`config.mk`:
```
export PLATFORM = asap7
export DESIGN_NAME = delay_scheduler
export DESIGN_NICKNAME = d
export VERILOG_FILES = /design/src/rtl/delay_sched_pkg.sv /design/src/rtl/rr_arbiter.sv /design/src/rtl/delay_scheduler.sv
export SDC_FILE = /design/constraint.sdc
export NUM_CORES = 1
export LEC_CHECK = 0
export ABC_AREA = 1
export ABC_CLOCK_PERIOD_IN_PS = 410
export BUFFER_PORTS_ARGS = -buffer_cell BUFx3_ASAP7_75t_R
export CAP_MARGIN = 20
export CORE_UTILIZATION = 40
export CORNER = TC
export DETAILED_ROUTE_END_ITERATION = 10
export MAX_ROUTING_LAYER = M5
export PLACE_DENSITY_LB_ADDON = 0.2
export SYNTH_ARGS = -nofsm -noshare
export SYNTH_HDL_FRONTEND = slang
export SYNTH_SLANG_ARGS = --single-unit
export TNS_END_PERCENT = 50
```
`constraint.sdc`:
```
# times in ps, capacitances in fF
create_clock -name CLK -period 410 [get_ports CLK]
set_input_delay 41 -clock CLK [delete_from_list [all_inputs] [get_ports CLK]]
set_output_delay 41 -clock CLK [all_outputs]
set_load 3 [all_outputs]
```
`src/rtl/delay_sched_pkg.sv`:
```
// Shared types and defaults for the delay scheduler: FSM encoding and
// the default counter width and delay value offered to integrators.
package delay_sched_pkg;

  typedef enum logic [1:0] {
    IDLE      = 2'd0,
    RUN       = 2'd1,
    DONE_RSVD = 2'd2
  } state_t;

  localparam int          DEF_CNT_W   = 26;
  localparam logic [25:0] DEFAULT_DLY = 26'd200;

endpackage

```
`src/rtl/rr_arbiter.sv`:
```
// Combinational round-robin pick: first pending bit found searching
// from ptr upward, wrapping modulo N_REQ.
module rr_arbiter #(
  parameter int N_REQ = 4,
  parameter int PTR_W = 2
) (
  input  logic [N_REQ-1:0] pending,
  input  logic [PTR_W-1:0] ptr,
  output logic [N_REQ-1:0] grant_mask,
  output logic [PTR_W-1:0] winner,
  output logic             valid
);

  logic [PTR_W-1:0] cand [N_REQ];

  // cand[k] is the k-th index visited in search order
  genvar gi;
  generate
    for (gi = 0; gi < N_REQ; gi++) begin : g_cand
      assign cand[gi] = (int'(ptr) + gi >= N_REQ) ? PTR_W'(int'(ptr) + gi - N_REQ)
                                                  : PTR_W'(int'(ptr) + gi);
    end
  endgenerate

  always_comb begin
    winner = '0;
    valid  = 1'b0;
    // descending scan so the earliest candidate in search order wins
    for (int k = N_REQ - 1; k >= 0; k--) begin
      if (pending[cand[k]]) begin
        winner = cand[k];
        valid  = 1'b1;
      end
    end
    grant_mask = valid ? (N_REQ'(1) << winner) : '0;
  end

endmodule

```
`src/rtl/delay_scheduler.sv`:
```
// One countdown timer shared round-robin among N_REQ requesters; each
// job is granted with an ack pulse and finishes with a done pulse.
module delay_scheduler
  import delay_sched_pkg::*;
#(
  parameter int N_REQ = 4,
  parameter int CNT_W = DEF_CNT_W,
  parameter int PTR_W = 2
) (
  input  logic                   CLK,
  input  logic                   RST,
  input  logic [N_REQ-1:0]       req,
  input  logic [N_REQ*CNT_W-1:0] dly,
  input  logic [N_REQ-1:0]       abort,
  output logic [N_REQ-1:0]       ack,
  output logic [N_REQ-1:0]       done,
  output logic                   busy,
  output logic [PTR_W-1:0]       grant_id
);

  state_t           state_reg, state_next;
  logic [N_REQ-1:0] pending_reg, pending_next;
  logic [CNT_W-1:0] cnt_reg, cnt_next;
  logic [PTR_W-1:0] ptr_reg, ptr_next;
  logic [N_REQ-1:0] ack_reg, ack_next;
  logic [N_REQ-1:0] done_reg, done_next;
  logic             busy_reg, busy_next;
  logic [PTR_W-1:0] gid_reg, gid_next;

  logic [CNT_W-1:0] dly_arr [N_REQ];
  logic [N_REQ-1:0] arb_mask, grant_mask;
  logic [PTR_W-1:0] arb_winner;
  logic             arb_valid;

  genvar gi;
  generate
    for (gi = 0; gi < N_REQ; gi++) begin : g_dly
      assign dly_arr[gi] = dly[gi*CNT_W +: CNT_W];
    end
  endgenerate

  rr_arbiter #(
    .N_REQ (N_REQ),
    .PTR_W (PTR_W)
  ) u_arb (
    .pending    (pending_reg),
    .ptr        (ptr_reg),
    .grant_mask (arb_mask),
    .winner     (arb_winner),
    .valid      (arb_valid)
  );

  always_comb begin
    state_next = state_reg;
    cnt_next   = cnt_reg;
    ptr_next   = ptr_reg;
    gid_next   = gid_reg;
    ack_next   = '0;
    done_next  = '0;
    grant_mask = '0;
    case (state_reg)
      IDLE: begin
        if (arb_valid) begin
          grant_mask = arb_mask;
          cnt_next   = dly_arr[arb_winner];
          gid_next   = arb_winner;
          ack_next   = arb_mask;
          ptr_next   = (arb_winner == PTR_W'(N_REQ - 1)) ? '0 : arb_winner + 1'b1;
          state_next = RUN;
        end
      end
      RUN: begin
        // abort of the owner wins over an expiring count
        if (abort[gid_reg]) begin
          state_next = IDLE;
          cnt_next   = '0;
        end else if (cnt_reg == '0) begin
          done_next  = N_REQ'(1) << gid_reg;
          state_next = IDLE;
        end else begin
          cnt_next = cnt_reg - 1'b1;
        end
      end
      default: begin
        state_next = IDLE;
        cnt_next   = '0;
      end
    endcase
    pending_next = (pending_reg & ~grant_mask & ~abort) | (req & ~abort);
    busy_next    = (state_next == RUN);
  end

  always_ff @(posedge CLK) begin
    if (!RST) begin
      state_reg   <= IDLE;
      pending_reg <= '0;
      cnt_reg     <= '0;
      ptr_reg     <= '0;
      ack_reg     <= '0;
      done_reg    <= '0;
      busy_reg    <= 1'b0;
      gid_reg     <= '0;
    end else begin
      state_reg   <= state_next;
      pending_reg <= pending_next;
      cnt_reg     <= cnt_next;
      ptr_reg     <= ptr_next;
      ack_reg     <= ack_next;
      done_reg    <= done_next;
      busy_reg    <= busy_next;
      gid_reg     <= gid_next;
    end
  end

  assign ack      = ack_reg;
  assign done     = done_reg;
  assign busy     = busy_reg;
  assign grant_id = gid_reg;

endmodule
```
# [Word level (Yosys, flattened, before mapping)]
# Index checks and enable logic that the tools add are counted.
[totals] mem_bits_ro=0 output_inout_bits=11 mem_count=0 wordCells=85 latch_bits=0 ram_bits=0 register_bits=45
[classes] shift=2 bitwise_logic=10 n_lt_le_gt_ge=10 n_eq_ne=5 reduce_logical=5 addsub=9 muxes=36 n_div=0 multipliers=0
[op_table] cell="$mux 26" n=5
[op_table] cell="$bmux 26 s2" n=1
[op_table] cell="$pmux 26 s2" n=1
[op_table] cell="$logic_not 26->1" n=1
[op_table] cell="$sub 26x1->26 const B" n=1
[op_table] cell="$mux 2" n=12
[op_table] cell="$lt 2x3->1 const B" n=5
[op_table] cell="$and 4x4->4" n=3
[op_table] cell="$ge 3x3->1 const B" n=4
[op_table] cell="$bmux 1 s2" n=5
[op_table] cell="$mux 1" n=9
[op_table] cell="$mux 4" n=2
[op_table] cell="$not 4->4" n=2
[op_table] cell="$shl 1x2->4 const A" n=2
[op_table] cell="$sub 2x1->2 const B" n=4
[op_table] cell="$add 2x2->3 const B" n=2
[op_table] cell="$eq 2x1->1 const B" n=2
[op_table] cell="$or 4x4->4" n=1
[op_table] cell="$pmux 2 s2" n=1
[op_table] cell="$reduce_and 2->1" n=2
[op_table] cell="$reduce_or 4->1" n=1
[op_table] cell="$add 2x1->3 const B" n=1
[op_table] cell="$ge 2x3->1 const B" n=1
[op_table] cell="$ne 3x3->1 const B" n=1
[op_table] cell="other kinds (6)" n=8

# [Logic depth before layout (Yosys ltp)]
# Gate-level depths: netlist of the first run.
[depth] word_depth=16 ltp_mapped=12 depth_no_buf=11

# [By module]
# From an unflattened synthesis of the first run, not the netlist that was laid out.
[hier_totals] cells_unflattened=597 hier_area_um2=66.383
[by_module_without_submodules] mod="delay_scheduler" seq_area_each_um2=12.539 area_each_um2=60.405 n_inst=1 cells_per_inst=536
[by_module_without_submodules] mod="rr_arbiter" seq_area_each_um2=0.000 area_each_um2=5.978 n_inst=1 cells_per_inst=61

# [Worst setup path after synthesis of the first run]
# Ideal clock, no wire load.
[synth_timing] path_type="register to register" from="register ptr_reg[0]" to="register cnt_reg[10]" path_slack_ps=69.4 t_arrival_ps=319.6 n_path_buf=3 required_ps=389.0 path_stages_with_launch=12 synth_period_minus_slack_ps=340.6 cell_sequence="DFFHQNx1 > BUFx6f > NAND2x1 > NAND2x1 > OR3x1 > NAND3x1 > AOI21x1 > BUFx3 > BUFx2 > AOI21x1 > OAI21x1 > AOI21x1"
[synth_between] elab_chain_cells=15
[synth_rtl] item="start, declared" line="delay_scheduler.sv:24" source="logic [PTR_W-1:0] ptr_reg, ptr_next;"
[synth_rtl] item="start signal, assigned" line="delay_scheduler.sv:107" source="ptr_reg <= ptr_next;"
[synth_rtl] item="$add 2x2->3" line="rr_arbiter.sv:20" source="assign cand[gi] = (int'(ptr) + gi >= N_REQ) ? PTR_W'(int'(ptr) + gi - N_REQ)"
[synth_rtl] item="$ge 3x3->1 or $sub 2x1->2 (tied branches)" line="rr_arbiter.sv:20"
[synth_rtl] item="$mux 2" line="rr_arbiter.sv:20"
[synth_rtl] item="$bmux 1 s2" line="rr_arbiter.sv:30" source="if (pending[cand[k]]) begin"
[synth_rtl] item="$mux 1 (not written as such)" line="rr_arbiter.sv:30"
[synth_rtl] item="$mux 2 (4 in a row)" line="rr_arbiter.sv:30"
[synth_rtl] item="$not 2->3 (not written as such)" line="delay_scheduler.sv:65" source="cnt_next = dly_arr[arb_winner];"
[synth_rtl] item="$bmux 26 s2" line="delay_scheduler.sv:65"
[synth_rtl] item="$mux 26 (not written as such) (2 in a row)" line="delay_scheduler.sv:65"
[synth_rtl] item="$mux 26" line="delay_scheduler.sv:63" source="if (arb_valid) begin"
[synth_rtl] item="$pmux 26 s2" line="delay_scheduler.sv:61" source="case (state_reg)"
[synth_rtl] item="end signal, assigned" line="delay_scheduler.sv:106" source="cnt_reg <= cnt_next;"
[synth_rtl] item="end, declared" line="delay_scheduler.sv:23" source="logic [CNT_W-1:0] cnt_reg, cnt_next;"
# Parallel ways exist; a longest one is shown, timed or not. The select of a mux whose other input is x is not followed.
# A chain may end at the register's enable or synchronous reset.

# [Worst setup path in the final report of the first run]
[layout_timing] from="register ptr_reg[1]" to="register cnt_reg[23]"
# Same word-level chain as after synthesis.

==> results of run 1 <==
==> synthesized netlist by cell type <==
library cell and instances:
OAI21x1_ASAP7_75t_R 116, AOI21x1_ASAP7_75t_R 98, NAND3x1_ASAP7_75t_R 58, INVx1_ASAP7_75t_R 53
NOR2x1_ASAP7_75t_R 50, DFFHQNx1_ASAP7_75t_R 43, NAND2x1_ASAP7_75t_R 33, AND2x2_ASAP7_75t_R 26
BUFx2_ASAP7_75t_R 19, OA21x2_ASAP7_75t_R 16, AO21x1_ASAP7_75t_R 12, AND3x1_ASAP7_75t_R 11
OR3x1_ASAP7_75t_R 11, BUFx3_ASAP7_75t_R 10, BUFx5_ASAP7_75t_R 7, AND4x1_ASAP7_75t_R 6
BUFx6f_ASAP7_75t_R 6, NAND2x2_ASAP7_75t_R 3, INVx2_ASAP7_75t_R 2, NOR2x2_ASAP7_75t_R 2
OA211x2_ASAP7_75t_R 2, XOR2x2_ASAP7_75t_R 2, AND3x2_ASAP7_75t_R 1, INVx3_ASAP7_75t_R 1
NOR3x1_ASAP7_75t_R 1, OR2x2_ASAP7_75t_R 1, OR4x1_ASAP7_75t_R 1, XNOR2x2_ASAP7_75t_R 1
==> worst paths after layout <==
check / startpoint / endpoint / slack [ps] / depth (start not counted)
hold reg to reg: grant_id[0] / done[2] / 71 / 1
hold / removal: abort[3] / pending_reg[3] / 5 / 3
setup / recovery: ptr_reg[1] / cnt_reg[23] / 19 / 11
setup reg to reg: ptr_reg[1] / cnt_reg[23] / 19 / 11
==> worst max-delay path: cells and delay by family (launching register included) <==
| kind | cells | cell delay (ps) |
|---|---|---|
| AOI/OAI and AO/OA | 6 | 123 |
| buffers and inverters | 3 | 93 |
| DFF | 1 | 85 |
| and+or+nand+nor | 2 | 42 |
==> cell type report <==
type                       count  area [um^2]  area share (%)
multi-input combinational    451        50.91           60.04
tap                           96        2.799           3.301
sequential                    43        12.55           14.80
timing repair buffer         153        14.43           17.02
inverter                      56        2.508           2.957
clock buffer                   8        1.589           1.874
==> stage by stage <==
step | area, um^2 | worst slack [ps] | instances | power [W] | hold slack (ps)
4_1_cts | 84.65 | 30.72 | 805 | 0.001356 | 0.4439
3_3_place_gp | 82.92 | 32.63 | 795 | 0.001227 | 66.93
6_report | 84.80 | 18.80 | 807 | 0.001348 | 4.710
5_1_grt | 84.80 | 13.02 | 807 | 0.001408 | 2.568
2_1_floorplan | 69.91 | 69.43 | 592 | 0.001085 | 51.66
3_5_place_dp | 82.92 | 29.86 | 795 | 0.001234 | 67.03
==> power groups by stage <==
stage | Sequential, W | Combinational [W] | Clock, W
2_1_floorplan | 0.000231 | 0.000854 | 0
3_3_place_gp | 0.000240 | 0.000987 | 0
3_5_place_dp | 0.000240 | 0.000994 | 0
4_1_cts | 0.000235 | 0.000995 | 0.000127
5_1_grt | 0.000238 | 0.00104 | 0.000130
6_report | 0.000235 | 0.000988 | 0.000125
==> per-layer routing <==
layer	up-vias	GRT usage, %	wire length [um]
M3	253	18.93	847
M6	0	-	0
M7	-	-	0
M4	61	3.006	132
M2	2980	19.71	639
M5	0	2.073	50
M1	2255	-	-
==> logic make-up (layout without fill, tap and decap cells) <==
logic type / count (synthesis) / after routing
AOI/OAI and AO/OA: 244 / 244
buffers and inverters: 98 / 217
xor gates and xnor gates: 3 / 3
DFF: 43 / 43
and+or+nand+nor: 204 / 204
==> implementation parameters, run 1 <==
Parameter                              Value

Synthesis
  Net count of the mapped netlist    706
  Area share of xor/xnor cells in the synthesized design    0.6882%
  Largest family of logic cells by synthesized area    compound AO/OA/AOI/OAI gates
  Fraction of the mapped netlist area in compound gates    39.87%
  Post-Synthesis Cell Area    69.91 um^2
  Cells after Synth    592
  Top cell type's share of synthesized area    19.35%
  Yosys Warn Count    1
  Top cell type by total area after synthesis    OAI21x1_ASAP7_75t_R
  Adder and majority gate portion of the synthesized area    0%
  Largest cells by area after synthesis    OAI21x1_ASAP7_75t_R (19%), DFFHQNx1_ASAP7_75t_R (18%), AOI21x1_ASAP7_75t_R (16%)
  Mean instance size in the synthesized netlist    0.1181 um^2
  Number of synthesized register bits    43
  Sequential cell area fraction in the yosys report    17.94%
  Simple-Gate Fraction of Synth Area    32.26%
  Post-synth cell types    28

Layout
  Most frequent cells in the layout    BUFx3_ASAP7_75t_R (136), OAI21x1_ASAP7_75t_R (116), AOI21x1_ASAP7_75t_R (98), NAND3x1_ASAP7_75t_R (58), INVx1_ASAP7_75t_R (53)
  Final Core Density    49.66%
  Diodes inserted    0
  Count of nets after finishing    824
  Max reg flops    26
  Synth-to-Final Area Change    21.29%
  Leading cell type in the layout, fill and taps excluded    BUFx3_ASAP7_75t_R
  Share of final-layout standard cells stronger than drive strength 1    30.80%
  Layout fillers    869

Clock network
  Post-CTS Resized    0
  Number of setup buffers added after CTS    0
  CTS root buf    BUFx4_ASAP7_75t_R
  Clk slew on worst S/H paths    27 ps
  Sink Count    43
  TritonCTS Buffers    5
  Number of H-tree branching levels    2
  Clock tree from TritonCTS    built
  Worst skew pair latency    58 ps
  Longest Clk Path Bufs    2
  Post-cts hold buffer count    2

Power and ir drop
  Pwr dens    15,900 mW/mm^2
  Worst vdd ir    4906 uV
  Clock network fraction of design power    9.3%
  Share of power burned in registers    17.4%
  Switching Fraction    52.15%
  P_sw    0.0007032 W
  Pint    0.0006452 W
  Combinational Power Share    73.3%
  Leakage    71.61 nW

Drt
  Via total after detailed routing    5,549
  Drt via density    6.876
  DRT iter0 DRCs    90
  Count of TritonRoute iterations in the first routing pass    4
  Wire per inst    2.069 um
  Antenna Nets Post-Route    0
  Total wire length    1670 um
  DRC violation count after routing    0

Timing
  Hold Vio Cnt, Final    0
  Post-layout min period    391.2 ps
  Final clock skew    3.708 ps
  Total setup violations reported at the end of the flow    0
  Transition time at the pin with the least slew margin    175.5 ps
  Slew HR    45.14%
  Achievable Freq    2.556 GHz
  RSZ-0062 raised after global routing    no
  Max-slew violation count    0
  Total negative slack for setup checks    0 ps
  Period Utilization, post-route    95.42%

Setup path
  Endpoint kind of the worst setup timing path    flip-flop
  Sequence of cells on the critical path    INVx2 > OAI21x1 > INVx1 > NOR2x1 > OAI21x1 > NOR2x1 > BUFx24 > OAI21x1 > AOI21x1 > OAI21x1 > AOI21x1
  Worst Path Required    465 ps
  Maximum cell stage delay along the critical path    85 ps
  Dominant cell type by count on the critical path    OAI21x1_ASAP7_75t_R
  Cell with the biggest individual delay on the critical path    DFFHQNx1_ASAP7_75t_R
  Type of the setup path with the least slack    flip-flop to flip-flop
  Startpoint class of the critical path    flip-flop
  Critical Path Fanout Max    49
  Arrival time at the worst endpoint    446 ps

Floorplanning
  Die extent in x    15.22 um
  Ports placed on the boundary    125
  Height of the die    15.22 um
  Initial Util    40.94%
  Core Area    170.8 um^2
  DIE AREA    231.6 um^2
  Placement Rows    48

Placement
  Final weighted congestion in routability-driven placement    0.5855
  DPL Wire Length    1380 um
  Port-buffer cells    124

Global route
  Global routing usage summed across all routing layers    11.77%
  Via count of the first global-routing pass    5,429
  Maximum number of pins on one net before global-route repair    50
  Wire length of the first global-routing pass    2698 um
  Congestion Overflow GR    0

Outcome
  Result of the run    finished clean

Min path
  Worst min-delay path category    input port to flip-flop

Job
  Number of violations of the max-capacitance limit    0
Power figures use the tool's default switching activity.
==> inputs of run 2 (changes only) <==
--- a/config.mk
+++ b/config.mk
@@ -9,6 +9,7 @@
 export ABC_CLOCK_PERIOD_IN_PS = 410
 export BUFFER_PORTS_ARGS = -buffer_cell BUFx3_ASAP7_75t_R
 export CAP_MARGIN = 20
+export CORE_MARGIN = 1.2
 export CORE_UTILIZATION = 40
 export CORNER = TC
 export DETAILED_ROUTE_END_ITERATION = 10
==> run 2 against run 1 <==
- largest power group unchanged
- cell area shrank 0.57%
- clock skew increased by 0.32 ps
- hold slack better by 1.3 ps
- core utilization is 0.28 points lower
- register-to-register slack barely moved
- worst setup slack lost 0.52 ps
- final cell count is 0.50% higher
- critical endpoint is now cnt_reg[10]
- via count is 0.40% lower
==> implementation parameters, run 2 (synthesized netlist as in run 1, its figures left out) <==
Parameter                              Value

Outcome
  Result of the run    finished clean

Global route
  Via count of the first global-routing pass    5,401 (-0.52%)
  Congestion Overflow GR    0 (unchanged)
  Wire length of the first global-routing pass    2680 um (-0.67%)
  Maximum number of pins on one net before global-route repair    54 (+8.0%)
  Global routing usage summed across all routing layers    11.00% (-0.77 points)

Drt
  Count of TritonRoute iterations in the first routing pass    4 (unchanged)
  Total wire length    1694 um (+1.4%)
  DRC violation count after routing    0 (unchanged)
  Via total after detailed routing    5,527 (-0.40%)
  Wire per inst    2.089 um (+0.94%)
  DRT iter0 DRCs    80 (-11%)
  Drt via density    6.815 (-0.89%)
  Antenna Nets Post-Route    0 (unchanged)

Min path
  Worst Hold End    pending_reg[2]
  Depth of the worst hold-timing path    3 (unchanged)
  Launch point of the worst hold path    abort[2]
  Worst min-delay path category    input port to flip-flop

Setup path
  Worst Path Required    463 ps (about the same)
  Endpoint kind of the worst setup timing path    flip-flop
  FF-to-FF Start    ptr_reg[0]
  Cell with the biggest individual delay on the critical path    DFFHQNx2_ASAP7_75t_R
  Type of the setup path with the least slack    flip-flop to flip-flop
  Sequence of cells on the critical path    BUFx3 > NOR2x1 > NOR2x1 > NOR2x1 > NOR2x1 > AOI21x1 > NOR2x1 > BUFx24 > OAI21x1 > AOI21x1 > OAI21x1 > AOI21x1
  Crit path max-delay family    compound AO/OA/AOI/OAI gates
  Maximum cell stage delay along the critical path    75 ps (-10 ps)
  Cell count along the critical path    12 (+1)
  Dominant cell type by count on the critical path    NOR2x1_ASAP7_75t_R
  Startpoint class of the critical path    flip-flop
  Critical Path Fanout Max    53 (+8.2%)
  Register-to-register setup slack    18 ps (about the same)
  Number of buffers and inverters on the critical path    2 (-1)
  R2R Path End    cnt_reg[10]
  Arrival time at the worst endpoint    445 ps (about the same)
  Cell depth of the worst flop-to-flop path    12 (+1)

Layout
  Count of nets after finishing    828 (+0.49%)
  FF/Latch Area    12.57 um^2 (+0.12%)
  Max reg flops    26 (unchanged)
  Area taken by multi-input logic gates    50.91 um^2 (unchanged)
  Layout fillers    899 (+3.5%)
  Leading cell type in the layout, fill and taps excluded    BUFx3_ASAP7_75t_R
  Most frequent cells in the layout    BUFx3_ASAP7_75t_R (141), OAI21x1_ASAP7_75t_R (116), AOI21x1_ASAP7_75t_R (98), NAND3x1_ASAP7_75t_R (58), INVx1_ASAP7_75t_R (53)
  Synth-to-Final Area Change    20.60%
  Diodes inserted    0 (unchanged)
  Final non-filler cell area    84.32 um^2 (-0.57%)
  Share of final-layout standard cells stronger than drive strength 1    31.33% (+0.53 points)

Clock network
  Number of H-tree branching levels    2 (unchanged)
  Clk slew on worst S/H paths    26 ps (about the same)
  Clock tree from TritonCTS    built
  Longest Clk Path Bufs    2 (unchanged)
  Sink Count    43 (unchanged)
  TritonCTS Buffers    5 (unchanged)
  CTS root buf    BUFx4_ASAP7_75t_R
  Worst skew pair latency    58 ps (about the same)

Floorplanning
  Core Area    170.8 um^2 (unchanged)
  Ports placed on the boundary    125 (unchanged)
  Placement Rows    48 (unchanged)
  DIE AREA    244.0 um^2 (+5.3%)
  Height of the die    15.62 um (+2.6%)
  Initial Util    40.94% (unchanged)
  Die extent in x    15.62 um (+2.6%)

Power and ir drop
  Clock network fraction of design power    5.9% (-3.4 points)
  Share of power burned in registers    18.4% (+1.0 points)
  Worst vdd ir    4362 uV (-11%)
  P_sw    0.0006998 W (-0.48%)
  Combinational Power Share    75.7% (+2.4 points)
  Leakage    70.55 nW (-1.5%)
  Pint    0.0006088 W (-5.6%)
  Switching Fraction    53.48% (+1.3 points)
  Pwr dens    15,520 mW/mm^2 (-2.4%)

Timing
  Max-slew violation count    0 (unchanged)
  Period Utilization, post-route    95.54% (+0.13 points)
  Transition time at the pin with the least slew margin    180.0 ps (+4.452 ps)
  Final clock skew    4.024 ps (+0.3160 ps)
  Slew HR    43.75% (-1.4 points)
  Total setup violations reported at the end of the flow    0 (unchanged)
  Total negative slack for setup checks    0 ps (unchanged)
  Achievable Freq    2.553 GHz (-0.13%)
  Hold Vio Cnt, Final    0 (unchanged)
  Post-layout min period    391.7 ps (+0.5150 ps)
  RSZ-0062 raised after global routing    no

Placement
  Cell Area, Placed    82.89 um^2 (about the same)
  Final weighted congestion in routability-driven placement    0.6302 (+7.6%)
  Port-buffer cells    124 (unchanged)
  DPL Wire Length    1406 um (+1.9%)

Job
  Number of violations of the max-capacitance limit    0 (unchanged)
==> run 2: cell types whose count changed in the layout (fill, tap and decap cells not counted) <==
cell	previous run	this run
DFFHQNx1_ASAP7_75t_R	42	41
BUFx2_ASAP7_75t_R	4	6
BUFx10_ASAP7_75t_R	2	1
BUFx3_ASAP7_75t_R	136	141
BUFx24_ASAP7_75t_R	3	1
DFFHQNx2_ASAP7_75t_R	1	2
==> run 2: cell type report <==
cell class / instances / share of cell area, %
clock buffer: 8 / 1.020
inverter: 56 / 2.974
multi-input combinational: 451 / 60.38
sequential: 43 / 14.91
tap: 96 / 3.320
timing repair buffer: 157 / 17.40
==> run 2: worst register-to-register path: cells and delay by family (launching register included) <==
family | cells | stage delay, ps
AOI/OAI and AO/OA | 5 | 147
and+or+nand+nor | 5 | 103
DFF | 1 | 75
buffers and inverters | 2 | 63
==> run 2: how the worst max path moves through the flow <==
stage | startpoint | endpoint
2_1_floorplan | ptr_reg[0] | cnt_reg[10]
3_3_place_gp | ptr_reg[0] | cnt_reg[23]
3_5_place_dp | ptr_reg[0] | cnt_reg[23]
4_1_cts | ptr_reg[0] | cnt_reg[23]
5_1_grt | ptr_reg[0] | pending_reg[3]
6_report | ptr_reg[0] | cnt_reg[10]
==> run 2: power by group through the flow <==
stage	clock network, W	registers [W]	logic [W]
global route	0.0000814	0.000243	0.00104
floorplan	0	0.000231	0.000854
detailed placement	0	0.000247	0.000989
global placement	0	0.000247	0.000983
CTS	0.0000787	0.000241	0.000991
finish	0.0000772	0.000240	0.000991
==> run 2: repair_timing <==
action,in CTS,in global routing
setup buffers,0,3
hold endpoints to repair,0,4
gates resized for setup,0,1
hold buffers,0,4
endpoints found under the setup margin,0,3
==> run 2: metal layers <==
metal / vias up / GRT usage (%) / routed length (um)
M1: 2263 / - / -
M2: 2946 / 18.41 / 650
M3: 248 / 17.55 / 861
M4: 70 / 2.230 / 105
M5: 0 / 2.772 / 77
M6: 0 / - / 0
M7: - / - / 0
==> run 2: through the flow <==
stage | setup slack (ps) | util [%] | hold slack, ps | power (W) | std cells
final | 18.28 | 49.38 | 5.964 | 0.001309 | 811
after global routing | 7.939 | 49.38 | 3.173 | 0.001366 | 811
after CTS | 23.02 | 49.04 | 0.9953 | 0.001311 | 804
after detailed placement | 23.65 | 48.54 | 66.86 | 0.001236 | 796
after global placement | 26.86 | 48.54 | 67.00 | 0.001229 | 796
after floorplan | 69.43 | - | 51.66 | 0.001085 | 592
==> inputs of run 3 (changes only) <==
--- a/config.mk
+++ b/config.mk
@@ -6,7 +6,7 @@
 export NUM_CORES = 1
 export LEC_CHECK = 0
 export ABC_AREA = 1
-export ABC_CLOCK_PERIOD_IN_PS = 410
+export ABC_CLOCK_PERIOD_IN_PS = 440
 export BUFFER_PORTS_ARGS = -buffer_cell BUFx3_ASAP7_75t_R
 export CAP_MARGIN = 20
 export CORE_MARGIN = 1.2
==> constraint.sdc (replaced) <==
# times in ps, capacitances in fF
create_clock -name CLK -period 440 [get_ports CLK]
set_input_delay 44 -clock CLK [delete_from_list [all_inputs] [get_ports CLK]]
set_output_delay 44 -clock CLK [all_outputs]
set_load 3 [all_outputs]
==> run 3 against run 2 <==
- die area unchanged
- clock skew fell by 0.52 ps
- final cell count is 1.5% lower
- critical path type unchanged
- first-iteration DRC count is 8.8% higher
- hold slack worse by 2.1 ps
- largest power group unchanged
- global-route usage increased by 0.24 points
- highest routed layer unchanged
- critical path depth did not move
- critical endpoint is now cnt_reg[22]
==> implementation parameters, run 3 (synthesized netlist as in run 1, its figures left out) <==
Parameter                              Value

Placement
  Inst Count DP    791 (-0.63%)
  Port-buffer cells    124 (unchanged)
  Cell Area, Placed    82.68 um^2 (-0.25%)
  DPL Wire Length    1420 um (+0.97%)
  Setup WS pre-CTS    52.17 ps (+28.52 ps)
  Final weighted congestion in routability-driven placement    0.6317 (+0.24%)

Clock network
  TritonCTS Buffers    5 (unchanged)
  Clock tree from TritonCTS    built
  Post-CTS Resized    0 (unchanged)
  Sink Count    43 (unchanged)
  Post-cts hold buffer count    0 (unchanged)
  Clk slew on worst S/H paths    26 ps (about the same)
  Number of setup buffers added after CTS    0 (unchanged)
  Worst skew pair latency    58 ps (about the same)
  CTS root buf    BUFx4_ASAP7_75t_R
  Longest Clk Path Bufs    2 (unchanged)
  Number of H-tree branching levels    2 (unchanged)

Timing
  Total setup violations reported at the end of the flow    0 (unchanged)
  Final clock skew    3.504 ps (-0.5197 ps)
  Max-slew violation count    0 (unchanged)
  RSZ-0062 raised after global routing    no
  Period Utilization, post-route    90.29% (-5.2 points)
  Achievable Freq    2.517 GHz (-1.4%)
  Transition time at the pin with the least slew margin    174.6 ps (-5.372 ps)
  Fin worst setup slack    42.71 ps (+24.43 ps)
  Total negative slack for setup checks    0 ps (unchanged)
  Hold Vio Cnt, Final    0 (unchanged)
  Post-layout min period    397.3 ps (+5.567 ps)
  Slew HR    45.43% (+1.7 points)

Power and ir drop
  Worst vdd ir    3760 uV (-14%)
  Pwr dens    14,700 mW/mm^2 (-5.3%)
  Leakage    70.49 nW (about the same)

Layout
  Leading cell type in the layout, fill and taps excluded    BUFx3_ASAP7_75t_R
  Most frequent cells in the layout    BUFx3_ASAP7_75t_R (134), OAI21x1_ASAP7_75t_R (116), AOI21x1_ASAP7_75t_R (98), NAND3x1_ASAP7_75t_R (58), INVx1_ASAP7_75t_R (53)
  Final non-filler cell area    83.91 um^2 (-0.48%)
  Share of final-layout standard cells stronger than drive strength 1    30.01% (-1.3 points)
  Synth-to-Final Area Change    20.02%
  Layout fillers    915 (+1.8%)
  Count of nets after finishing    816 (-1.4%)
  Final Instance Count excl. Fillers    799 (-1.5%)
  Diodes inserted    0 (unchanged)
  Final Core Density    49.14% (-0.24 points)
  Max reg flops    26 (unchanged)

Min path
  Worst Hold End    pending_reg[2]
  Launch point of the worst hold path    req[2]
  Depth of the worst hold-timing path    2 (-1)
  Worst min-delay path category    input port to flip-flop

Setup path
  Endpoint kind of the worst setup timing path    flip-flop
  Launch point of the worst path    ptr_reg[0]
  Register-to-register setup slack    43 ps (+24 ps)
  Dominant cell type by count on the critical path    AOI21x1_ASAP7_75t_R
  Arrival time at the worst endpoint    443 ps (-2 ps)
  Cell depth of the worst flop-to-flop path    12 (unchanged)
  Worst Path Required    485 ps (+22 ps)
  Sequence of cells on the critical path    BUFx3 > NOR2x1 > INVx1 > AND2x2 > OAI21x1 > AOI21x1 > NAND2x2 > BUFx24 > NAND3x1 > AOI21x1 > OAI21x1 > AOI21x1
  R2R Path End    cnt_reg[22]
  Maximum cell stage delay along the critical path    60 ps (-15 ps)
  Cell with the biggest individual delay on the critical path    DFFHQNx1_ASAP7_75t_R
  Critical Path Fanout Max    33 (-38%)
  Startpoint class of the critical path    flip-flop
  Type of the setup path with the least slack    flip-flop to flip-flop
  FF-to-FF Start    ptr_reg[0]

Global route
  Wire length of the first global-routing pass    2722 um (+1.6%)
  Maximum number of pins on one net before global-route repair    54 (unchanged)
  M2 track demand over resource in global routing    18.19% (-0.22 points)
  M3 track demand over resource    18.52% (+0.98 points)
  Congestion Overflow GR    0 (unchanged)
  Via count of the first global-routing pass    5,426 (+0.46%)
  Most crowded layer after global routing    M3
  Global routing usage summed across all routing layers    11.24% (+0.24 points)
  M4 GRT Util    2.310% (+0.080 points)

Drt
  Drt via density    6.979 (+2.4%)
  Wire per inst    2.149 um (+2.9%)
  Total wire length    1717 um (+1.4%)
  Antenna Nets Post-Route    0 (unchanged)
  DRT iter0 DRCs    87 (+8.8%)
  Via total after detailed routing    5,576 (+0.89%)
  Count of TritonRoute iterations in the first routing pass    3 (-1)
  DRC violation count after routing    0 (unchanged)

Floorplanning
  Initial Util    40.94% (unchanged)
  Die extent in x    15.62 um (unchanged)
  DIE AREA    244.0 um^2 (unchanged)
  Height of the die    15.62 um (unchanged)
  Core Area    170.8 um^2 (unchanged)
  Placement Rows    48 (unchanged)
  Ports placed on the boundary    125 (unchanged)

Outcome
  Result of the run    finished clean

Job
  Number of violations of the max-capacitance limit    0 (unchanged)
[run 3: cell types whose count changed in the layout (fill, tap and decap cells not counted), sizes merged]
cell / delta
BUF: -12
[run 3: final cells by class]
| class | instances | area [um^2] | share of cell area [%] |
|---|---|---|---|
| Sequential cell | 43 | 12.55 | 14.96 |
| Timing Repair Buffer | 145 | 13.91 | 16.58 |
| Clock buffer | 8 | 1.225 | 1.460 |
| Inverter | 56 | 2.508 | 2.989 |
| Multi-Input combinational cell | 451 | 50.91 | 60.68 |
| Tap cell | 96 | 2.799 | 3.336 |
[run 3: worst max-delay path: cells and delay by family (launching register included)]
family,cells,cell delay [ps]
buffers and inverters,3,99
and+or+nand+nor,4,109
DFF,1,60
AOI/OAI and AO/OA,5,85
[run 3: how the worst max path moves through the flow]
stage	end	slack, ps
finish	cnt_reg[22]	43
global route	cnt_reg[24]	29
CTS	cnt_reg[5]	51
detailed placement	cnt_reg[24]	52
global placement	cnt_reg[24]	54
floorplan	cnt_reg[10]	99
[run 3: stage by stage]
step / total power, W / hold WS (ps)
detailed placement: 0.001144 / 70.02
global placement: 0.001139 / 70.09
global route: 0.001283 / 0.5550
finish: 0.001233 / 3.911
CTS: 0.001237 / 2.916
floorplan: 0.001011 / 54.66
[run 3: power breakdown]
part | internal (W) | switching [W]
combinational | 0.000344 | 0.000570
clock | 0.0000549 | 0.0000403
sequential | 0.000182 | 0.0000410
[run 3: routing by layer]
| layer | part of all wire, % | wire length (um) |
|---|---|---|
| M7 | 0 | 0 |
| M6 | 0 | 0 |
| M5 | 4.4 | 75 |
| M4 | 7.0 | 121 |
| M3 | 51 | 881 |
| M2 | 37 | 638 |
